<file path="config.mk">
export PLATFORM = ihp-sg13g2
export DESIGN_NAME = board_io_ctrl
export DESIGN_NICKNAME = d
export VERILOG_FILES = /design/src/rtl/board_io_pkg.sv /design/src/rtl/board_io_ctrl_key_debounce.sv /design/src/rtl/board_io_ctrl.sv
export SDC_FILE = /design/constraint.sdc
export NUM_CORES = 1
export LEC_CHECK = 0
export ABC_AREA = 1
export BUFFER_PORTS_ARGS = -buffer_cell sg13g2_buf_2
export CAP_MARGIN = 20
export CORE_MARGIN = 18
export CORE_UTILIZATION = 50
export DETAILED_ROUTE_END_ITERATION = 8
export PLACE_DENSITY = 0.72
export SLEW_MARGIN = 5
export SYNTH_ARGS = -nofsm -noshare
export SYNTH_HDL_FRONTEND = slang
export SYNTH_SLANG_ARGS = --single-unit
</file>
<file path="constraint.sdc">
create_clock -name SYS_clk -period 1.67 [get_ports SYS_clk]
set_clock_uncertainty 0.2 [all_clocks]
set_input_delay 0.2505 -clock SYS_clk [delete_from_list [all_inputs] [get_ports SYS_clk]]
set_output_delay 0.2505 -clock SYS_clk [all_outputs]
set_load 0.02 [all_outputs]
</file>
<file path="src/rtl/board_io_pkg.sv">
// Shared types and constants for the DE2 board front-end.
package board_io_pkg;

    typedef enum logic [1:0] {
        RELEASED  = 2'd0,
        CNT_PRESS = 2'd1,
        PRESSED   = 2'd2,
        CNT_REL   = 2'd3
    } db_state_t;

    localparam int STEP_KEY          = 0;
    localparam int LOAD_KEY          = 1;
    localparam int DEFAULT_DB_CYCLES = 500000;

endpackage

</file>
<file path="src/rtl/board_io_ctrl_key_debounce.sv">
// One push-button: reset-to-released synchroniser, debounce FSM and saturating counter.
// DB_CYCLES must be >= 2.
module key_debounce
    import board_io_pkg::*;
#(
    parameter int DB_CYCLES   = DEFAULT_DB_CYCLES,
    parameter int SYNC_STAGES = 2
) (
    input  logic clk,
    input  logic rst_n,
    input  logic key_raw,
    output logic level,
    output logic press
);

    localparam int CW = $clog2(DB_CYCLES + 1);
    localparam logic [CW-1:0] CNT_LAST = CW'(DB_CYCLES - 1);
    localparam logic [CW-1:0] CNT_ONE  = CW'(1);

    logic [SYNC_STAGES-1:0] sync_q;
    logic                   pressed;
    db_state_t              state_q, state_d;
    logic [CW-1:0]          cnt_q, cnt_d;
    logic                   press_q, press_d;

    // Raw key is active-low; the chain resets to "released".
    always_ff @(posedge clk or negedge rst_n) begin
        if (!rst_n) sync_q <= '1;
        else        sync_q <= {sync_q[SYNC_STAGES-2:0], key_raw};
    end

    assign pressed = ~sync_q[SYNC_STAGES-1];

    always_ff @(posedge clk or negedge rst_n) begin
        if (!rst_n) begin
            state_q <= RELEASED;
            cnt_q   <= '0;
            press_q <= 1'b0;
        end else begin
            state_q <= state_d;
            cnt_q   <= cnt_d;
            press_q <= press_d;
        end
    end

    // The cycle in which the change is first seen in a stable state is count 0,
    // so a new state is accepted after exactly DB_CYCLES differing cycles.
    always_comb begin
        state_d = state_q;
        cnt_d   = cnt_q;
        press_d = 1'b0;
        case (state_q)
            RELEASED: if (pressed) begin
                state_d = CNT_PRESS;
                cnt_d   = CNT_ONE;
            end
            CNT_PRESS: begin
                if (!pressed) begin
                    state_d = RELEASED;
                    cnt_d   = '0;
                end else if (cnt_q == CNT_LAST) begin
                    state_d = PRESSED;
                    cnt_d   = '0;
                    press_d = 1'b1;
                end else if (cnt_q < CNT_LAST) begin
                    cnt_d = cnt_q + CNT_ONE;
                end
            end
            PRESSED: if (!pressed) begin
                state_d = CNT_REL;
                cnt_d   = CNT_ONE;
            end
            CNT_REL: begin
                if (pressed) begin
                    state_d = PRESSED;
                    cnt_d   = '0;
                end else if (cnt_q == CNT_LAST) begin
                    state_d = RELEASED;
                    cnt_d   = '0;
                end else if (cnt_q < CNT_LAST) begin
                    cnt_d = cnt_q + CNT_ONE;
                end
            end
            default: begin
                state_d = RELEASED;
                cnt_d   = '0;
            end
        endcase
    end

    assign level = (state_q == PRESSED) || (state_q == CNT_REL);
    assign press = press_q;

endmodule

</file>
<file path="src/rtl/board_io_ctrl.sv">
// DE2 board front-end: key debounce, switch sync, step pulse, PC-load handshake, LED register.
// Optional free-running auto-step under BOARD_IO_AUTORUN_EN.
module board_io_ctrl
    import board_io_pkg::*;
#(
    parameter int N_KEYS      = 4,
    parameter int SW_W        = 18,
    parameter int LED_W       = 8,
    parameter int PC_W        = 8,
    parameter int DB_CYCLES   = DEFAULT_DB_CYCLES,
    parameter int SYNC_STAGES = 2
`ifdef BOARD_IO_AUTORUN_EN
    ,
    parameter int AUTO_DIV    = 25000000
`endif
) (
    input  logic              SYS_clk,
    input  logic              SYS_rst,
    input  logic [N_KEYS-1:0] KEY_raw,
    input  logic [SW_W-1:0]   SW_raw,
    output logic [N_KEYS-1:0] key_level,
    output logic [N_KEYS-1:0] key_press,
    output logic [SW_W-1:0]   sw_sync,
    output logic              step_pulse,
    output logic              pc_load_req,
    output logic [PC_W-1:0]   pc_load_val,
    input  logic              pc_load_ack,
    input  logic [LED_W-1:0]  led_src,
    output logic [LED_W-1:0]  SYS_leds
`ifdef BOARD_IO_AUTORUN_EN
    ,
    input  logic              run_en
`endif
);

    for (genvar k = 0; k < N_KEYS; k++) begin : g_key
        key_debounce #(
            .DB_CYCLES   (DB_CYCLES),
            .SYNC_STAGES (SYNC_STAGES)
        ) u_db (
            .clk     (SYS_clk),
            .rst_n   (SYS_rst),
            .key_raw (KEY_raw[k]),
            .level   (key_level[k]),
            .press   (key_press[k])
        );
    end

    logic [SYNC_STAGES-1:0][SW_W-1:0] sw_q;

    always_ff @(posedge SYS_clk or negedge SYS_rst) begin
        if (!SYS_rst) sw_q <= '0;
        else          sw_q <= {sw_q[SYNC_STAGES-2:0], SW_raw};
    end

    assign sw_sync = sw_q[SYNC_STAGES-1];

`ifdef BOARD_IO_AUTORUN_EN
    localparam int DIV_W = $clog2(AUTO_DIV + 1);
    localparam logic [DIV_W-1:0] DIV_LAST = DIV_W'(AUTO_DIV - 1);

    logic [DIV_W-1:0] div_q;

    // Divider only runs while run_en is high; dropping run_en zeroes it silently.
    always_ff @(posedge SYS_clk or negedge SYS_rst) begin
        if (!SYS_rst) begin
            div_q      <= '0;
            step_pulse <= 1'b0;
        end else if (run_en) begin
            if (div_q == DIV_LAST) begin
                div_q      <= '0;
                step_pulse <= 1'b1;
            end else begin
                div_q      <= div_q + DIV_W'(1);
                step_pulse <= 1'b0;
            end
        end else begin
            div_q      <= '0;
            step_pulse <= key_press[STEP_KEY];
        end
    end
`else
    always_ff @(posedge SYS_clk or negedge SYS_rst) begin
        if (!SYS_rst) step_pulse <= 1'b0;
        else          step_pulse <= key_press[STEP_KEY];
    end
`endif

    // While a request is outstanding only ack matters; new LOAD presses are dropped.
    always_ff @(posedge SYS_clk or negedge SYS_rst) begin
        if (!SYS_rst) begin
            pc_load_req <= 1'b0;
            pc_load_val <= '0;
        end else if (pc_load_req) begin
            if (pc_load_ack) pc_load_req <= 1'b0;
        end else if (key_press[LOAD_KEY]) begin
            pc_load_req <= 1'b1;
            pc_load_val <= sw_sync[SW_W-1 -: PC_W];
        end
    end

    always_ff @(posedge SYS_clk or negedge SYS_rst) begin
        if (!SYS_rst) SYS_leds <= '0;
        else          SYS_leds <= led_src;
    end

endmodule

</file>
==> run_results.csv, run 1 <==
group,metric,value,unit
outcome,outcome,"complete, but fails checks",
outcome,violations,"max-fanout violations",
placed_design,place_area,13300,um2
route,drtIter0Drc,382,
yosys,ys_ff_latch,150,
critical_path,crit_path_max_incr_delay,0.19,ns
critical_path,cp_max_fo,5,
yosys,synth_area_leaders,"dfrbpq_1, nor2_1, o21ai_1",
yosys,synthTopCellsByCount,"dfrbpq_1, inv_1, nor2_1",
yosys,syn_inst,733,
timing,worst_pin_slew,0.290,ns
floorplan,n_tap_cell,0,
timing,fin_crit_sh,0.986,
critical_path,critPathKind,"reg -> reg",
cts,htree_num_levels,5,
yosys,synth_cell_types,32,
timing,setup_ws,0.0230,ns
route,vias,5947,
final_layout,area_growth,31.7,%
critical_path,cp-end-kind,"register",
yosys,yosys.area.top_type,"dfrbpq_1",
critical_path,rr_worst_depth,12,
timing,clock.fmax,607,MHz
yosys,ys.flop_type,"dfrbpq_1",
route,drtAntennaViolNets,0,
cts,root_buffer,"buf_8",
final_layout,fin_nets,1019,
final_layout,seq_area,7370,um2
placed_design,dp_hpwl,16.2,mm
yosys,netlist.area_leader.share,0.597,
final_layout,fillers,1094,
timing,hold_viol,0,
final_layout,diodes,0,
critical_path,critical-path-top-delay-family,"simple AND/OR/NAND/NOR gates",
global_routing,grtUsageTotal,0.0835,
cts,cts_buffer_depth,3,
timing,slew_violations,0,
global_routing,grt_pass1_vias,5677,
timing,grt_setup_unrepaired,"yes",
floorplan,io_pins,77,
flow_run,maxCapViolCount,0,
timing,drv_fanout,1,
route,via_per_inst,5.98,
floorplan,fp.coreArea,24300,um2
placed_design,io_buffers,76,
yosys,yosysWarningCount,1,
final_layout,drive_above_1_share,0.239,
yosys,syn-num-nets,766,
worst_hold_path,hp-class,"reg -> reg",
worst_hold_path,holdPathStages,0,
global_routing,grt_max_degree,17,
critical_path,required,1.72,ns
placed_design,dp_slack,0.0119,ns
final_layout,multiInputGateArea,4210,um2
timing,fin_crit,1.65,ns
placed_design,gp_congestion,0.463,
power,cellLeakagePower,0.637,uW
critical_path,crit_cells,12,
critical_path,cp.arrival,1.69,ns
timing,relSlewSlack,0.884,
yosys,synth_area,12300,um2
power,ir_worst_vdd,8.64,mV
route,finalWirelength,23.7,mm
global_routing,antenna_found_initial,0,
global_routing,grt_pass1_wl,36.5,mm
global_routing,grt_overflow_total,0,
yosys,synth_most_common_cell,"dfrbpq_1",
critical_path,cp_slowest_cell,"dfrbpq_2",
yosys,ys_seq_area_frac,0.597,
critical_path,cp_num_buf_inv,1,
route,drt_first_pass_iters,5,
cts,cts.clk_slew.worst_paths,0.02,ns
floorplan,die_h,193,um
floorplan,start_util,0.508,
route,routedWlPerCell,23.8,um
power,p_per_area,602,nW/um2
yosys,syn_area_per_cell,16.8,um2
floorplan,die_w,193,um
cts,tritoncts,"built",
critical_path,start_kind,"register",
floorplan,die_area,37200,um2
final_layout,stdcell_area,16200,um2
cts,clock_latency,0.37,ns
cts,cts_buffers,49,
cts,clkSinkCount,150,
timing,setup_violations,0,
critical_path,crit_chain,"nor2_2 > nand3_1 > nand3b_1 > nor2_1 > o21ai_1 > nand2_2 > nand2_2 > buf_8 > nor2_2 > nand2_2 > o21ai_1 > nor2_2",
route,drcViolationCount,0,
floorplan,num_rows,41,
==> cells by family after synthesis <==
kind of cell / after synthesis / share of synthesized area
DFF: 150 / 0.597
xor gates and xnor gates: 11 / 0.0130
buffers and inverters: 149 / 0.0753
AOI/OAI and AO/OA: 118 / 0.0900
muxes: 8 / 0.0118
and+or+nand+nor: 297 / 0.213
==> worst reg2reg max path, stage delays in order (launching register included) <==
cell	delay, ns
dfrbpq_2	0.19
nor2_2	0.06
nand3_1	0.13
nand3b_1	0.16
nor2_1	0.09
o21ai_1	0.11
nand2_2	0.08
nand2_2	0.09
buf_8	0.10
nor2_2	0.08
nand2_2	0.07
o21ai_1	0.12
nor2_2	0.06
==> report_power, final <==
group | internal, uW | switching [uW]
registers | 5010 | 64.3
clock network | 2850 | 1240
logic | 235 | 365
==> per-stage QoR <==
step,total power [uW],TNS (ns),hold WS (ns),utilization,std cells
final,9770,0,0.00839,0.669,994
after global routing,10100,-0.898,0.0108,0.669,994
after detailed placement,5610,0,-0.0158,0.548,844
after floorplan,5370,0,-0.0164,-,733
after CTS,9790,0,0.00696,0.649,957
after global placement,5600,0,-0.0163,0.547,841
==> worst paths after layout <==
| check | from | endpoint | slack [ns] |
|---|---|---|---|
| max reg2reg | g_key[3].u_db.cnt_q[9] | g_key[3].u_db.cnt_q[9] | 0.02 |
| min | sw_q[11] | sw_sync[11] | 0.008 |
| max in group asynchronous | SYS_rst | g_key[0].u_db.cnt_q[14] | 0.33 |
| max | g_key[3].u_db.cnt_q[9] | g_key[3].u_db.cnt_q[9] | 0.02 |
| min reg2reg | sw_q[11] | sw_sync[11] | 0.008 |
| min in group asynchronous | SYS_rst | sw_q[10] | 0.31 |
==> layout make-up <==
class | instances | share of cell area
Clock buffer | 49 | 0.0928
Sequential cell | 150 | 0.454
Multi-Input combinational cell | 434 | 0.259
Inverter | 117 | 0.0427
Timing Repair Buffer | 234 | 0.147
Clock inverter | 10 | 0.00336
==> placed cells by master (no fill, tap or decap), drive strengths merged <==
cell type,netlist,routed
a21oi,42,42
and3,2,2
nand2,80,80
a221oi,1,1
nand2b,9,9
dlygate4sd3,0,53
nor3,37,37
dfrbpq,150,150
xnor2,7,7
nor2,100,100
nor2b,6,6
buf,32,230
nor4,9,9
nand4,13,13
mux2,8,8
inv,117,127
o21ai,63,63
nand3,27,27
and2,6,6
xor2,4,4
a22oi,6,6
a21o,6,6
nand3b,8,8
==> routing by layer <==
metal | routed length (um) | GRT usage | share of wire
Metal5 | 21 | 0 | 0.00089
Metal4 | 1260 | 0.00288 | 0.053
Metal3 | 8810 | 0.115 | 0.37
Metal2 | 13600 | 0.229 | 0.57
==> sequential cells by signal, indices dropped and copies added (netlist names), 4 cells and up <==
register / count
g_key.u_db.cnt_q: 76
sw_q: 18
sw_sync: 18
SYS_leds: 8
g_key.u_db.state_q: 8
g_key.u_db.sync_q: 8
pc_load_val: 8
g_key.u_db.press: 4
==> what timing repair did <==
item	4_1_cts	5_1_grt
setup buffers	1	37
endpoints found under the setup margin	1	46
gates cloned	0	0
hold buffers	53	0
pin swaps	1	31
hold endpoints to repair	55	0
resized for setup	0	53
(Power assumes the default switching activity.)
==> run 2, diff against run 1 <==
- RECOVER_POWER: not set -> 100
- SKIP_CTS_REPAIR_TIMING: not set -> 1
- SYNTH_HIERARCHICAL: not set -> 1
==> run 2 against run 1 <==
  * The flow finishes with violations (negative hold slack, max-fanout violations)
  * Clock power hardly changed
  * Combinational power down 48%
  * Sequential cell count did not move
  * Die area grew 3.5%
  * Final cell count grew 0.50%
  * Setup slack better by 0.13 ns
  * Via count decreased by 4.2%
  * Routed wire length decreased by 6.6%
  * Critical path type unchanged
==> run_results.csv, run 2 <==
group,metric,value,unit
route,drtIter0Drc,295,
route,via_per_inst,5.70,
worst_hold_path,holdPathStages,0,
floorplan,fp.coreArea,25400,um2
critical_path,r2r-start,"g_key[0].u_db/state_q[1]",
critical_path,critPathKind,"reg -> reg",
floorplan,die_area,38500,um2
yosys,ys_seq_area_frac,0.572,
cts,cts.clk_slew.worst_paths,0.02,ns
cts,clkSinkCount,150,
route,drt_first_pass_iters,6,
final_layout,layout_common_cells,"nand2_1, dfrbpq_1, inv_1, buf_1, nor2_1",
critical_path,required,1.70,ns
final_layout,largest_register_ffs,76,
critical_path,start_kind,"register",
route,vias,5695,
timing,setup_violations,0,
floorplan,num_rows,42,
timing,fin_tns_setup,0,ns
global_routing,grtUsageTotal,0.0762,
yosys,yosysWarningCount,7,
outcome,violations,"negative hold slack, max-fanout violations",
placed_design,dp_slack,0.215,ns
worst_hold_path,holdCritStartpoint,"g_key[1].u_db/sync_q[0]",
worst_hold_path,hp-class,"reg -> reg",
timing,setup_ws,0.149,ns
timing,fin_crit,1.52,ns
timing,worst_pin_slew,0.298,ns
timing,slew_violations,0,
yosys,synthTopCellsByCount,"nand2_1, dfrbpq_1, inv_1",
route,routedWlPerCell,22.1,um
final_layout,diodes,0,
cts,clock_latency,0.37,ns
cts,htree_num_levels,5,
yosys,synth_area_leaders,"dfrbpq_1, nand2_1, nor2_1",
floorplan,n_tap_cell,0,
floorplan,start_util,0.506,
critical_path,cp.arrival,1.55,ns
placed_design,place_area,13600,um2
yosys,synth_most_common_cell,"nand2_1",
power,power.total,9320,uW
timing,clock.fmax,657,MHz
final_layout,fillers,1292,
global_routing,grt_max_degree,17,
global_routing,grt_pass1_vias,5630,
final_layout,drive_above_1_share,0.142,
floorplan,die_w,196,um
yosys,ys.flop_type,"dfrbpq_1",
critical_path,cp-end-kind,"register",
cts,tritoncts,"built",
yosys,netlist.area_leader.share,0.572,
yosys,syn_area_per_cell,16.0,um2
yosys,synth_cell_types,34,
outcome,outcome,"complete, but fails checks",
global_routing,grt_pass1_wl,34.8,mm
yosys,syn-num-nets,834,
flow_run,maxCapViolCount,0,
route,finalWirelength,22.1,mm
yosys,synth_area,12800,um2
cts,cts_buffer_depth,3,
critical_path,cp_max_fo,6,
final_layout,layout_commonest_cell,"nand2_1",
yosys,syn_inst,801,
cts,root_buffer,"buf_8",
timing,hold_viol,5,
timing,relSlewSlack,0.881,
final_layout,postLayoutCoreUtil,0.622,
global_routing,grt_overflow_total,0,
final_layout,fin_nets,1024,
timing,timing.hold.ws,-0.00580,ns
timing,fin_crit_sh,0.911,
timing,grt_setup_unrepaired,"no",
placed_design,io_buffers,76,
critical_path,r2r_slack,0.15,ns
yosys,yosys.area.top_type,"dfrbpq_1",
yosys,ys_ff_latch,150,
worst_hold_path,min_to,"g_key[1].u_db/sync_q[1]",
power,ir_worst_vdd,43.6,mV
route,drcViolationCount,0,
final_layout,area_growth,23.0,%
final_layout,regMostFlops,"g_key.u_db/cnt_q",
placed_design,gp_congestion,0.516,
floorplan,io_pins,77,
route,drtAntennaViolNets,0,
critical_path,rr_worst_depth,6,
critical_path,rr_endpoint,"g_key[0].u_db/cnt_q[2]",
cts,cts_buffers,49,
power,p_per_area,590,nW/um2
timing,drv_fanout,1,
power,cellLeakagePower,0.706,uW
global_routing,antenna_found_initial,0,
floorplan,die_h,196,um
placed_design,dp_hpwl,15.7,mm
final_layout,stdcell_area,15800,um2
-- run 2: routing by layer --
| metal | vias to the layer above | wire length [um] | GRT usage |
|---|---|---|---|
| Metal1 | 3042 | - | - |
| Metal2 | 2561 | 12000 | 0.194 |
| Metal4 | 0 | 533 | 0 |
| Metal5 | - | 0 | 0 |
| Metal3 | 92 | 9550 | 0.119 |
-- run 2: final cells by class --
class                      count  area (um2)  share of cell area
inverter                     105         631              0.0400
timing repair buffer         163        1650               0.105
sequential                   150        7350               0.465
clock inverter                10        54.4             0.00345
multi-input combinational    522        4600               0.291
clock buffer                  49        1500              0.0952
-- run 2: per-stage QoR --
stage               cells  hold slack [ns]
floorplan             801          -0.0164
global placement      894          -0.0164
detailed placement    894          -0.0158
CTS                   953           -0.259
global route          999         0.000391
finish                999         -0.00580
-- run 2: logic make-up (layout without fill, tap and decap cells) --
| family | count (synthesis) | count (layout) | share of synthesized area |
|---|---|---|---|
| buffers and inverters | 129 | 327 | 0.0657 |
| multiplexers | 3 | 3 | 0.00466 |
| XOR/XNOR | 12 | 12 | 0.0136 |
| flip-flops | 150 | 150 | 0.572 |
| AO/OA/AOI/OAI | 72 | 72 | 0.0538 |
| AND/OR/NAND/NOR | 435 | 435 | 0.290 |
-- run 2: report_power, final --
group          internal (uW)  switching [uW]
sequential              4910            26.9
combinational            133             177
clock                   2850            1220
total                   7900            1420
-- run 2: worst max-delay path by stage --
stage                     depth (start not counted)                     start                      end
after floorplan                                   8  g_key[3].u_db/state_q[1]   g_key[3].u_db/cnt_q[2]
after global placement                            8   g_key[3].u_db/cnt_q[15]  g_key[3].u_db/cnt_q[15]
after detailed placement                          9   g_key[3].u_db/cnt_q[15]   g_key[3].u_db/cnt_q[8]
after CTS                                        10   g_key[3].u_db/cnt_q[15]   g_key[3].u_db/cnt_q[7]
after global routing                             11   g_key[1].u_db/cnt_q[10]   g_key[1].u_db/cnt_q[3]
final                                             6  g_key[0].u_db/state_q[1]   g_key[0].u_db/cnt_q[2]
-- run 2: critical path, cell delays in order (launching register included) --
cell      delay, ns
dfrbpq_1       0.21
xnor2_1        0.27
nand2_1        0.31
inv_4          0.08
buf_1          0.13
nor2_1         0.08
nor3_1         0.10
==> run 3, diff against run 2 <==
- CELL_PAD_IN_SITES_DETAIL_PLACEMENT: not set -> 0
- CELL_PAD_IN_SITES_GLOBAL_PLACEMENT: not set -> 1
- CORE_UTILIZATION: 50 -> 47
- PLACE_DENSITY: 0.72 -> not set
- PLACE_DENSITY_LB_ADDON: not set -> 0.1
==> run 3 against run 2 <==
  * The run still ends with negative hold slack, max-fanout violations unresolved
  * Clock power is essentially flat
  * Sequential share of layout area grew 0.064 points
  * Non-clock buffer count grew 4
  * Via count shrank 3.5%
  * Sequential cell count is the same
  * Routed wire length shrank 1.8%
  * Fmax grew 1.2%
  * Die area grew 5.2%
  * Final cell count grew 0.40%
  * Combinational power is essentially flat
  * First-iteration DRC count shrank 31%
  * Critical path type unchanged
==> run_results.csv, run 3 (synthesized netlist as in run 2, its figures left out) <==
group,metric,value,unit
timing,clock.fmax,666,MHz
cts,root_buffer,"buf_8",
route,wl_metal4,102,um
floorplan,num_rows,43,
critical_path,r2r-start,"g_key[0].u_db/cnt_q[10]",
route,drtIter0Drc,203,
route,via_per_inst,5.48,
power,ir_worst_vdd,18.1,mV
final_layout,fin_nets,1028,
final_layout,fillers,1495,
final_layout,regMostFlops,"g_key.u_db/cnt_q",
critical_path,required,1.71,ns
timing,slew_violations,0,
worst_hold_path,min_to,"sw_sync[3]",
floorplan,die_h,201,um
flow_run,maxCapViolCount,0,
timing,setup_violations,0,
global_routing,grt_pass1_vias,5757,
final_layout,layout_commonest_cell,"nand2_1",
critical_path,cp.arrival,1.55,ns
timing,grt_setup_unrepaired,"no",
worst_hold_path,holdCritStartpoint,"sw_q[3]",
cts,htree_num_levels,5,
final_layout,largest_register_ffs,76,
global_routing,grt_max_degree,17,
floorplan,fp.coreArea,26800,um2
worst_hold_path,holdPathStages,0,
timing,timing.hold.ws,-0.00908,ns
floorplan,n_tap_cell,0,
placed_design,gp_congestion,0.474,
worst_hold_path,hp-class,"reg -> reg",
timing,relSlewSlack,0.882,
power,cellLeakagePower,0.773,uW
timing,worst_pin_slew,0.295,ns
outcome,outcome,"complete, but fails checks",
final_layout,diodes,0,
final_layout,drive_above_1_share,0.136,
outcome,violations,"negative hold slack, max-fanout violations",
cts,clkSinkCount,150,
timing,fin_crit,1.50,ns
route,wl_metal3,9.46,mm
critical_path,startpoint,"g_key[0].u_db/cnt_q[10]",
floorplan,die_area,40500,um2
global_routing,grt_pass1_wl,34.9,mm
timing,fin_tns_setup,0,ns
cts,cts_buffer_depth,3,
critical_path,rr_endpoint,"g_key[0].u_db/cnt_q[12]",
timing,fin_crit_sh,0.900,
placed_design,dp_hpwl,16.0,mm
final_layout,area_growth,22.9,%
cts,tritoncts,"built",
route,vias,5493,
final_layout,layout_common_cells,"nand2_1, dfrbpq_1, inv_1, buf_1, nor2_1",
timing,drv_fanout,1,
route,wirelength_metal2,12.2,mm
final_layout,seq_area,7350,um2
cts,cts.clk_slew.worst_paths,0.03,ns
route,finalWirelength,21.7,mm
cts,clock_latency,0.37,ns
global_routing,antenna_found_initial,0,
placed_design,dp.cells,900,
timing,hold_viol,4,
final_layout,multiInputGateArea,4570,um2
final_layout,postLayoutCoreUtil,0.589,
global_routing,grt_overflow_total,0,
final_layout,final_cells,1003,
placed_design,io_buffers,76,
floorplan,die_w,201,um
floorplan,io_pins,77,
route,drcViolationCount,0,
critical_path,rr_worst_depth,9,
power,p_per_area,590,nW/um2
critical_path,critPathKind,"reg -> reg",
cts,cts_buffers,49,
global_routing,grtUsageTotal,0.0723,
floorplan,start_util,0.480,
route,routedWlPerCell,21.7,um
critical_path,cp-end-kind,"register",
route,drt_first_pass_iters,4,
critical_path,r2r_slack,0.17,ns
critical_path,cp_max_fo,6,
critical_path,start_kind,"register",
route,drtAntennaViolNets,0,
run 3: metrics by stage:
stage / setup slack [ns] / power [uW] / instance area, um2
after global placement: 0.209 / 5230 / 13700
final: 0.168 / 9300 / 15800
after detailed placement: 0.187 / 5230 / 13700
after floorplan: 0.344 / 5090 / 12800
after CTS: 0.165 / 9330 / 15200
after global routing: 0.0183 / 9600 / 15800
run 3: worst max-delay path, stage by stage (launching register included):
cell      delay (ns)
dfrbpq_1        0.19
inv_1           0.05
nand2_1         0.07
nor2_1          0.09
nand2_1         0.10
a21oi_1         0.26
nand2_1         0.12
nor2_1          0.14
xnor2_1         0.12
nor2_1          0.04
run 3: power breakdown:
group | internal [uW] | switching [uW] | total, uW
clock network | 2850 | 1210 | 4060
logic | 131 | 176 | 308
registers | 4910 | 25.2 | 4940
run 3: worst max-delay path by stage:
stage	cells after the start	endpoint	slack, ns
after floorplan	8	g_key[3].u_db/cnt_q[2]	0.34
after CTS	9	g_key[3].u_db/cnt_q[8]	0.17
final	9	g_key[0].u_db/cnt_q[12]	0.17
after detailed placement	9	g_key[3].u_db/cnt_q[8]	0.19
after global routing	9	g_key[0].u_db/cnt_q[14]	0.02
after global placement	11	g_key[3].u_db/cnt_q[16]	0.21
run 3: final cells by class:
type	instances	area share
flip-flops and latches	150	0.466
multi-input cells	522	0.290
repair buffers	167	0.105
clock buffers	49	0.0954
inverters	105	0.0400
clock inverters	10	0.00345
run 3: routing by layer:
layer,up-vias,global-route usage,part of all wire
Metal5,-,0,0
Metal4,0,0,0.0047
Metal3,33,0.120,0.44
Metal2,2410,0.174,0.56
Metal1,3050,-,-
